==> src/rtl/refresh_scheduler_pkg.sv <==
// Shared types, default timing values and a width helper for the refresh scheduler.
package refresh_scheduler_pkg;

   localparam int T_REFI         = 8192;
   localparam int T_RFC          = 256;
   localparam int MAXREFPOSTPONE = 8;

   typedef enum logic [1:0] {REF_IDLE, REF_REQ, REF_RFC} ref_state_t;

   // Counter width that holds 0..n-1 and never collapses to zero bits.
   function automatic int cnt_width(input int n);
      return (n > 1) ? $clog2(n) : 1;
   endfunction

endpackage

==> src/rtl/refresh_scheduler_rank_timer.sv <==
// One rank's refresh timer: tREFI interval counter, owed-refresh count, tRFC block FSM.
// REFRESH_POSTPONE_EN allows up to MAXPOSTPONE owed refreshes; otherwise the limit is one.
module refresh_rank_timer
   import refresh_scheduler_pkg::*;
#(
   parameter int TREFI       = T_REFI,
   parameter int TRFC        = T_RFC,
   parameter int MAXPOSTPONE = MAXREFPOSTPONE,
   parameter int PHASE       = T_REFI - 1
) (
   input  logic clk,
   input  logic rst,
   input  logic en,
   input  logic ref_ack,
   output logic ref_req,
   output logic ref_urgent,
   output logic ref_block,
   output logic ref_overflow
);

   localparam int IW = cnt_width(TREFI);
   localparam int PW = cnt_width(MAXPOSTPONE + 1);
   localparam int RW = cnt_width(TRFC);
`ifdef REFRESH_POSTPONE_EN
   localparam int LIMIT = MAXPOSTPONE;
`else
   localparam int LIMIT = 1;
`endif

   logic [IW-1:0] icnt_q, icnt_d;
   logic [PW-1:0] pend_q, pend_d;
   logic [RW-1:0] rcnt_q, rcnt_d;
   ref_state_t    state_q, state_d;
   logic          ovf_q, ovf_d;
   logic          req_q, req_d;
   logic          urgent_q, urgent_d;
   logic          block_q, block_d;
   logic          tick, take;

   always_comb begin
      tick = en && (icnt_q == '0);
      take = (state_q == REF_REQ) && ref_ack;

      icnt_d = icnt_q;
      if (en) begin
         icnt_d = tick ? IW'(TREFI - 1) : icnt_q - IW'(1);
      end

      // A tick and an accepted REF in the same cycle cancel out, so no loss is possible.
      pend_d = pend_q;
      ovf_d  = ovf_q;
      if (tick && !take) begin
         if (pend_q == PW'(LIMIT)) begin
            ovf_d = 1'b1;
         end else begin
            pend_d = pend_q + PW'(1);
         end
      end else if (take && !tick) begin
         pend_d = pend_q - PW'(1);
      end

      state_d = state_q;
      rcnt_d  = rcnt_q;
      case (state_q)
         REF_IDLE: begin
            if (pend_q != '0) state_d = REF_REQ;
         end
         REF_REQ: begin
            if (ref_ack) begin
               state_d = REF_RFC;
               rcnt_d  = RW'(TRFC - 1);
            end
         end
         REF_RFC: begin
            if (rcnt_q == '0) begin
               state_d = REF_IDLE;
            end else begin
               rcnt_d = rcnt_q - RW'(1);
            end
         end
         default: state_d = REF_IDLE;
      endcase

      req_d   = (state_d == REF_REQ);
      block_d = (state_d == REF_RFC);
`ifdef REFRESH_POSTPONE_EN
      urgent_d = (state_d == REF_REQ) && (pend_d >= PW'(LIMIT));
`else
      urgent_d = (state_d == REF_REQ);
`endif
   end

   always_ff @(posedge clk or posedge rst) begin
      if (rst) begin
         icnt_q   <= IW'(PHASE);
         pend_q   <= '0;
         rcnt_q   <= '0;
         state_q  <= REF_IDLE;
         ovf_q    <= 1'b0;
         req_q    <= 1'b0;
         urgent_q <= 1'b0;
         block_q  <= 1'b0;
      end else begin
         icnt_q   <= icnt_d;
         pend_q   <= pend_d;
         rcnt_q   <= rcnt_d;
         state_q  <= state_d;
         ovf_q    <= ovf_d;
         req_q    <= req_d;
         urgent_q <= urgent_d;
         block_q  <= block_d;
      end
   end

   assign ref_req      = req_q;
   assign ref_urgent   = urgent_q;
   assign ref_block    = block_q;
   assign ref_overflow = ovf_q;

endmodule

==> src/rtl/refresh_scheduler.sv <==
// Per-channel refresh scheduler: NUMRANK independent rank timers with staggered phases.
// Build with REFRESH_POSTPONE_EN defined to allow postponing up to MAXPOSTPONE refreshes.
module refresh_scheduler
   import refresh_scheduler_pkg::*;
#(
   parameter int NUMRANK     = 4,
   parameter int TREFI       = T_REFI,
   parameter int TRFC        = T_RFC,
   parameter int MAXPOSTPONE = MAXREFPOSTPONE,
   parameter int STAGGER     = TREFI / NUMRANK
) (
   input  logic               clk,
   input  logic               rst,
   input  logic               en,
   input  logic [NUMRANK-1:0] ref_ack,
   output logic [NUMRANK-1:0] ref_req,
   output logic [NUMRANK-1:0] ref_urgent,
   output logic [NUMRANK-1:0] ref_block,
   output logic [NUMRANK-1:0] ref_overflow
);

   // Later ranks start closer to their first tick so refreshes spread across the interval.
   for (genvar r = 0; r < NUMRANK; r++) begin : g_rank
      refresh_rank_timer #(
         .TREFI      (TREFI),
         .TRFC       (TRFC),
         .MAXPOSTPONE(MAXPOSTPONE),
         .PHASE      (TREFI - 1 - r * STAGGER)
      ) u_rank (
         .clk         (clk),
         .rst         (rst),
         .en          (en),
         .ref_ack     (ref_ack[r]),
         .ref_req     (ref_req[r]),
         .ref_urgent  (ref_urgent[r]),
         .ref_block   (ref_block[r]),
         .ref_overflow(ref_overflow[r])
      );
   end

endmodule

==> config.mk <==
export PLATFORM = asap7
export DESIGN_NAME = refresh_scheduler
export DESIGN_NICKNAME = d
export VERILOG_FILES = /design/src/rtl/refresh_scheduler_pkg.sv /design/src/rtl/refresh_scheduler_rank_timer.sv /design/src/rtl/refresh_scheduler.sv
export SDC_FILE = /design/constraint.sdc
export NUM_CORES = 1
export LEC_CHECK = 0
export BUFFER_PORTS_ARGS = -buffer_cell BUFx4_ASAP7_75t_R
export CORE_UTILIZATION = 62
export CORNER = TC
export CTS_CLUSTER_DIAMETER = 30
export DETAILED_ROUTE_END_ITERATION = 10
export PLACE_DENSITY = 0.9
export SKIP_CTS_REPAIR_TIMING = 1
export SLEW_MARGIN = 25
export SYNTH_ARGS = -nofsm -noshare
export SYNTH_HDL_FRONTEND = slang
export SYNTH_SLANG_ARGS = --single-unit
export TNS_END_PERCENT = 5
==> constraint.sdc <==
# times in ps, capacitances in fF
create_clock -name clk -period 670 [get_ports clk]
set_input_delay 100.5 -clock clk [delete_from_list [all_inputs] [get_ports clk]]
set_output_delay 100.5 -clock clk [all_outputs]
set_load 10 [all_outputs]
==> impl_metrics.json, run 1 <==
{
  "final_nets": 651,
  "cts-htree-levels": 3,
  "grtUsagem2_pct": 18.5,
  "top_usage_layer": "M2",
  "cts_root_buf": "BUFx4",
  "final_area_um2": 95.1,
  "cts_buffer_depth": 2,
  "maxCapViolations": 0,
  "areaGrowthSynthToFinish_pct": 12.4,
  "ys.flop_type": "DFFASRHQNx1",
  "synth_top_area_share_pct": 50.2,
  "critPathCaptureType": "output port",
  "ys_seq_elements": 112,
  "firstDrtPassIters": 4,
  "gp_congestion": 0.527,
  "reg2reg_depth": 5,
  "path_max_fanout": 8,
  "regToRegEndpoint": "g_rank[2].u_rank.pend_q[3]$_DFFE_PP0P_",
  "r2r_setup_slack_ps": 354,
  "synth_cell_type_count": 37,
  "yosys.area.top_type": "DFFASRHQNx1",
  "drv_slew": 0,
  "die-area_um2": 187,
  "finalCriticalPeriod_ps": 328,
  "finalWorstSetupSlack_ps": 342,
  "cp.arrival_ps": 227,
  "die_w_um": 13.7,
  "skew_ps": 5.10,
  "fmaxAchievable_mhz": 3050,
  "cts_made_buffers": 9,
  "place_ws_ps": 292,
  "grt_start_max_net_pins": 74,
  "gr-total-overflow": 0,
  "num_antenna_cells": 0,
  "yosys-top-cells-area": "DFFASRHQNx1 (50%), XNOR2x2 (12%), AND3x1 (4.8%)",
  "start_kind": "register",
  "ant_nets": 0,
  "crit_type": "register to output port",
  "vdd_drop_max_mv": 2.06,
  "grtUsageTotal_pct": 8.24,
  "power_uw": 408,
  "rsz0062_at_grt": "false",
  "wl_per_cell_um": 1.67,
  "fill_cells": 579,
  "cts_tree": "built",
  "ys_seq_area_share_pct": 50.2,
  "synth_async_sr_flop_share_pct": 100,
  "syn_inst": 521,
  "detailroute.via_count": 4962,
  "placement_rows": 42,
  "critPathRequiredTime_ps": 570,
  "grt_pass1_wl_um": 2120,
  "start_util_pct": 64.3,
  "cp-endpoint": "ref_urgent[2]",
  "p_per_area_mw_per_mm2": 4290,
  "io_buffers": 22,
  "period_share_pct": 48.9,
  "placed_cell_area_um2": 92.3,
  "die-height_um": 13.7,
  "hpwl_um": 878,
  "drc": 0,
  "grt_pass1_vias": 4694,
  "vias_per_cell": 6.77,
  "clk_latency_ps": 68,
  "drt_wl_total_um": 1220,
  "drt_iter0_drc": 179,
  "path_clk_slew_ps": 31,
  "max_slew_margin_pct": 69.0,
  "setup_violations": 0,
  "p_leak_uw": 0.0755,
  "status": "finished, final reports clean",
  "reg2reg_from": "g_rank[2].u_rank.icnt_q[1]$_DFFE_PP1P_",
  "boundaryPins": 23,
  "worstMarginPinSlew_ps": 99.2,
  "hp-class": "input pin to asynchronous set/reset pin",
  "use_m3_pct": 17.7,
  "crit_start": "g_rank[2].u_rank.state_q[0]$_DFF_PP0_",
  "grtUsagem4_pct": 2.45,
  "core_um2": 132,
  "drive_gt1_share_pct": 29.4,
  "clkSinkCount": 112,
  "netlist_area_um2": 84.6,
  "synth.avg_cell_area_um2": 0.162,
  "tns_ps": 0,
  "final-hold-violation-count": 0,
  "ys_warn_count": 1
}
[Yosys cell counts (3+ instances only)]
| cell type | instances |
|---|---|
| DFFASRHQNx1 | 112 |
| XNOR2x2 | 64 |
| INVx1 | 55 |
| AND3x1 | 46 |
| AND2x2 | 39 |
| AO21x1 | 26 |
| BUFx2 | 22 |
| AND4x1 | 20 |
| OA21x2 | 18 |
| OR3x1 | 15 |
| AOI21x1 | 14 |
| NAND2x1 | 14 |
| NOR2x1 | 10 |
| OAI21x1 | 8 |
| AND5x1 | 6 |
| AND5x2 | 5 |
| AO22x1 | 5 |
| AO22x2 | 4 |
| INVx2 | 4 |
| NAND3x1 | 4 |
| OA211x2 | 4 |
| XNOR2x1 | 4 |
| AOI22x1 | 3 |
[how the worst min path moves through the flow]
stage,cells past startpoint,start,end
detailed placement,1,g_rank[1].u_rank.ref_overflow$_DFFE_PP0P_,g_rank[1].u_rank.ref_overflow$_DFFE_PP0P_
finish,2,rst,g_rank[2].u_rank.ref_overflow$_DFFE_PP0P_
CTS,1,g_rank[3].u_rank.rcnt_q[7]$_DFFE_PP0P_,g_rank[3].u_rank.rcnt_q[7]$_DFFE_PP0P_
floorplan,1,g_rank[1].u_rank.ref_overflow$_DFFE_PP0P_,g_rank[1].u_rank.ref_overflow$_DFFE_PP0P_
global placement,1,g_rank[3].u_rank.rcnt_q[7]$_DFFE_PP0P_,g_rank[3].u_rank.rcnt_q[7]$_DFFE_PP0P_
global route,2,rst,g_rank[0].u_rank.rcnt_q[4]$_DFFE_PP0P_
[sequential cells by signal, indices dropped and copies added (netlist names)]
register and flops:
g_rank.u_rank.icnt_q 52, g_rank.u_rank.pend_q 16, g_rank.u_rank.rcnt_q 32, g_rank.u_rank.ref_block 4, g_rank.u_rank.ref_overflow 4, g_rank.u_rank.ref_req 2
g_rank.u_rank.state_q 2
[cells by family after synthesis]
group,share of synthesized area (%)
buffers and inverters,5.56
other,0.0517
DFF,50.2
AOI/OAI and AO/OA,11.6
and+or+nand+nor,19.0
xor gates and xnor gates,13.6
[worst max-delay path, cell delays in order, from the launching register on]
cell and delay [ps]:
DFFASRHQNx1 90, INVx1 27, BUFx4 41
[placed cells by master (no fill, tap or decap), drive strengths merged, types with 15 or more instances in the layout]
master     instances
DFFASRHQN        112
TIEHI            112
XNOR2             68
INV               61
AND3              46
BUF               40
AND2              39
AO21              27
AND4              22
OA21              18
OR3               15
[layout make-up]
class | instances | area [um^2] | area share (%)
sequential | 112 | 42.5 | 44.6
multi-input combinational | 323 | 37.4 | 39.3
tie | 112 | 4.90 | 5.15
timing repair buffer | 27 | 3.32 | 3.49
inverter | 59 | 2.67 | 2.80
tap | 84 | 2.45 | 2.57
clock buffer | 13 | 1.41 | 1.49
clock inverter | 3 | 0.496 | 0.521
[layer usage]
layer,vias to the layer above,part of all wire (%),wire length (um)
M1,1864,-,-
M2,2840,36,438
M3,233,56,680
M4,25,6.7,82
M5,0,1.8,22
M6,0,0,0
M7,-,0,0
[per-stage QoR]
| step | hold WS, ps | cells | util [%] |
|---|---|---|---|
| 6_report | 41.4 | 733 | 72.3 |
| 5_1_grt | 39.0 | 733 | 72.3 |
| 4_1_cts | 55.1 | 730 | 71.6 |
| 3_5_place_dp | 56.3 | 714 | 70.1 |
| 3_3_place_gp | 55.6 | 714 | 70.1 |
| 2_1_floorplan | 53.5 | 632 | - |
[power breakdown]
group | internal, uW | switching (uW)
clock | 39.8 | 64.4
sequential | 203 | 29.2
combinational | 45.8 | 25.3
total | 289 | 119
No activity file was read; power rests on OpenSTA's default activity.
==> run 2, diff against run 1 <==
CORE_UTILIZATION = 56   (was 62)
PLACE_DENSITY = 0.86   (was 0.9)
clock period = 280 ps   (was 670 ps; I/O delays follow)
==> run 2 against run 1 <==
Against the previous run:
- clock-buffer cell count is the same
- non-clock buffer count grew 37
- clock skew increased by 0.88 ps
- final cell count rose by 5.7%
- largest cell class unchanged
- global-route usage fell by 0.43 points
==> impl_metrics.json, run 2 (synthesized netlist as in run 1, its figures left out) <==
{
  "core_um2": 149,
  "firstDrtPassIters": 4,
  "cts_root_buf": "BUFx4",
  "start_kind": "register",
  "final_nets": 688,
  "ant_nets": 0,
  "reg2reg_depth": 5,
  "critPathRequiredTime_ps": 333,
  "boundaryPins": 23,
  "gp_congestion": 0.550,
  "cp_num_buf_inv": 0,
  "grt_pass1_vias": 4898,
  "clkSinkCount": 112,
  "r2r_setup_slack_ps": 5,
  "p_seq_share_pct": 51.6,
  "pwr-share-clk_pct": 26.3,
  "final_cell_mix": "DFFASRHQNx1 (112), TIEHIx1 (112), XNOR2x2 (64)",
  "instances_no_fill": 775,
  "reg_top3": "g_rank.u_rank.icnt_q (52), g_rank.u_rank.rcnt_q (32), g_rank.u_rank.pend_q (16)",
  "finalCriticalPeriod_ps": 275,
  "place_ws_ps": -0.463,
  "grtUsagem4_pct": 2.12,
  "clk_latency_ps": 69,
  "maxCapViolations": 0,
  "max_slew_margin_pct": 72.3,
  "cts_buffer_depth": 2,
  "cp_cell_sequence": "AND5x1 > AND5x2 > AND4x1 > AO22x1 > XNOR2x2",
  "placed_cell_area_um2": 96.1,
  "worstMarginPinSlew_ps": 88.6,
  "gr-total-overflow": 0,
  "skew_ps": 5.98,
  "crit_type": "register to register",
  "swShare_pct": 28.0,
  "period_share_pct": 98.4,
  "status": "finished, final reports clean",
  "wl_per_cell_um": 1.59,
  "hold_slack_ps": 9.82,
  "cp_slowest_stage_delay_ps": 71,
  "drt_iter0_drc": 142,
  "regToRegEndpoint": "g_rank[0].u_rank.pend_q[2]$_DFFE_PP0P_",
  "die-area_um2": 204,
  "critPathSlowestCell": "DFFASRHQNx1",
  "path_max_fanout": 4,
  "num_antenna_cells": 0,
  "p_leak_uw": 0.0812,
  "drv_slew": 0,
  "cp.depth": 5,
  "die_w_um": 14.3,
  "largest_reg_flops": 52,
  "p_per_area_mw_per_mm2": 10600,
  "setup_violations": 0,
  "place_inst": 758,
  "finalWorstSetupSlack_ps": 4.51,
  "drt_wl_total_um": 1240,
  "die-height_um": 14.3,
  "top_usage_layer": "M3",
  "final_area_um2": 98.1,
  "grtUsageTotal_pct": 7.81,
  "grtUsagem2_pct": 16.7,
  "pwr-share-comb_pct": 22.1,
  "cts-htree-levels": 3,
  "p_sw_uw": 292,
  "rsz0062_at_grt": "false",
  "io_buffers": 22,
  "grt_pass1_wl_um": 2140,
  "final-hold-violation-count": 0,
  "placement_rows": 45,
  "critPathTopFamily": "simple AND/OR/NAND/NOR gates",
  "hp-class": "input pin to asynchronous set/reset pin",
  "max_flop_register": "g_rank.u_rank.icnt_q",
  "path_clk_slew_ps": 34,
  "hpwl_um": 907,
  "critPathCaptureType": "register",
  "vias_per_cell": 6.61,
  "tns_ps": 0,
  "cts_tree": "built",
  "p_int_uw": 751,
  "fmaxAchievable_mhz": 3630,
  "vdd_drop_max_mv": 4.46,
  "reg2reg_from": "g_rank[0].u_rank.icnt_q[9]$_DFFE_PP1P_",
  "drc": 0,
  "grt_start_max_net_pins": 34,
  "use_m3_pct": 16.8,
  "areaGrowthSynthToFinish_pct": 16.0,
  "start_util_pct": 56.8,
  "cts_made_buffers": 9,
  "cp.arrival_ps": 328,
  "drive_gt1_share_pct": 33.1,
  "detailroute.via_count": 5124
}
[run 2: final cells by class]
type                            count  area, um^2
Clock buffer                       13        1.71
Sequential cell                   112        42.5
Timing Repair Buffer               64        6.14
Fill cell                         641        50.8
Clock inverter                      2       0.219
Tie cell                          112        4.90
Tap cell                           90        2.62
Inverter                           59        2.67
Multi-Input combinational cell    323        37.4
[run 2: worst max path at each step]
stage | from | endpoint | slack [ps]
2_1_floorplan | g_rank[3].u_rank.icnt_q[1]$_DFFE_PP1P_ | g_rank[3].u_rank.pend_q[2]$_DFFE_PP0P_ | 1
3_3_place_gp | en | g_rank[3].u_rank.pend_q[2]$_DFFE_PP0P_ | 5
3_5_place_dp | en | g_rank[2].u_rank.pend_q[3]$_DFFE_PP0P_ | -0.5
4_1_cts | g_rank[0].u_rank.icnt_q[9]$_DFFE_PP1P_ | g_rank[0].u_rank.pend_q[2]$_DFFE_PP0P_ | 5
5_1_grt | g_rank[0].u_rank.icnt_q[9]$_DFFE_PP1P_ | g_rank[0].u_rank.pend_q[2]$_DFFE_PP0P_ | 0.2
6_report | g_rank[0].u_rank.icnt_q[9]$_DFFE_PP1P_ | g_rank[0].u_rank.pend_q[2]$_DFFE_PP0P_ | 5
[run 2: through the flow]
step,power [uW],utilization (%)
2_1_floorplan,713,-
3_3_place_gp,775,64.5
3_5_place_dp,782,64.5
4_1_cts,1050,65.8
5_1_grt,1070,65.9
6_report,1040,65.9
[run 2: worst min-delay path, cell delays in order]
cell and delay, ps:
BUFx2 15, BUFx4 25, INVx3 33
[run 2: power by group through the flow]
stage	clock (uW)	combinational (uW)	sequential (uW)
floorplan	0	154	559
global placement	0	224	550
detailed placement	0	230	552
CTS	276	231	539
global route	290	241	543
finish	275	230	539
[run 2: per-layer routing]
layer,wire [um],share of wire [%],vias to the layer above
M1,-,-,1937
M5,27,2.2,0
M6,0,0,0
M7,0,0,-
M2,439,36,2898
M4,94,7.6,26
M3,673,54,263
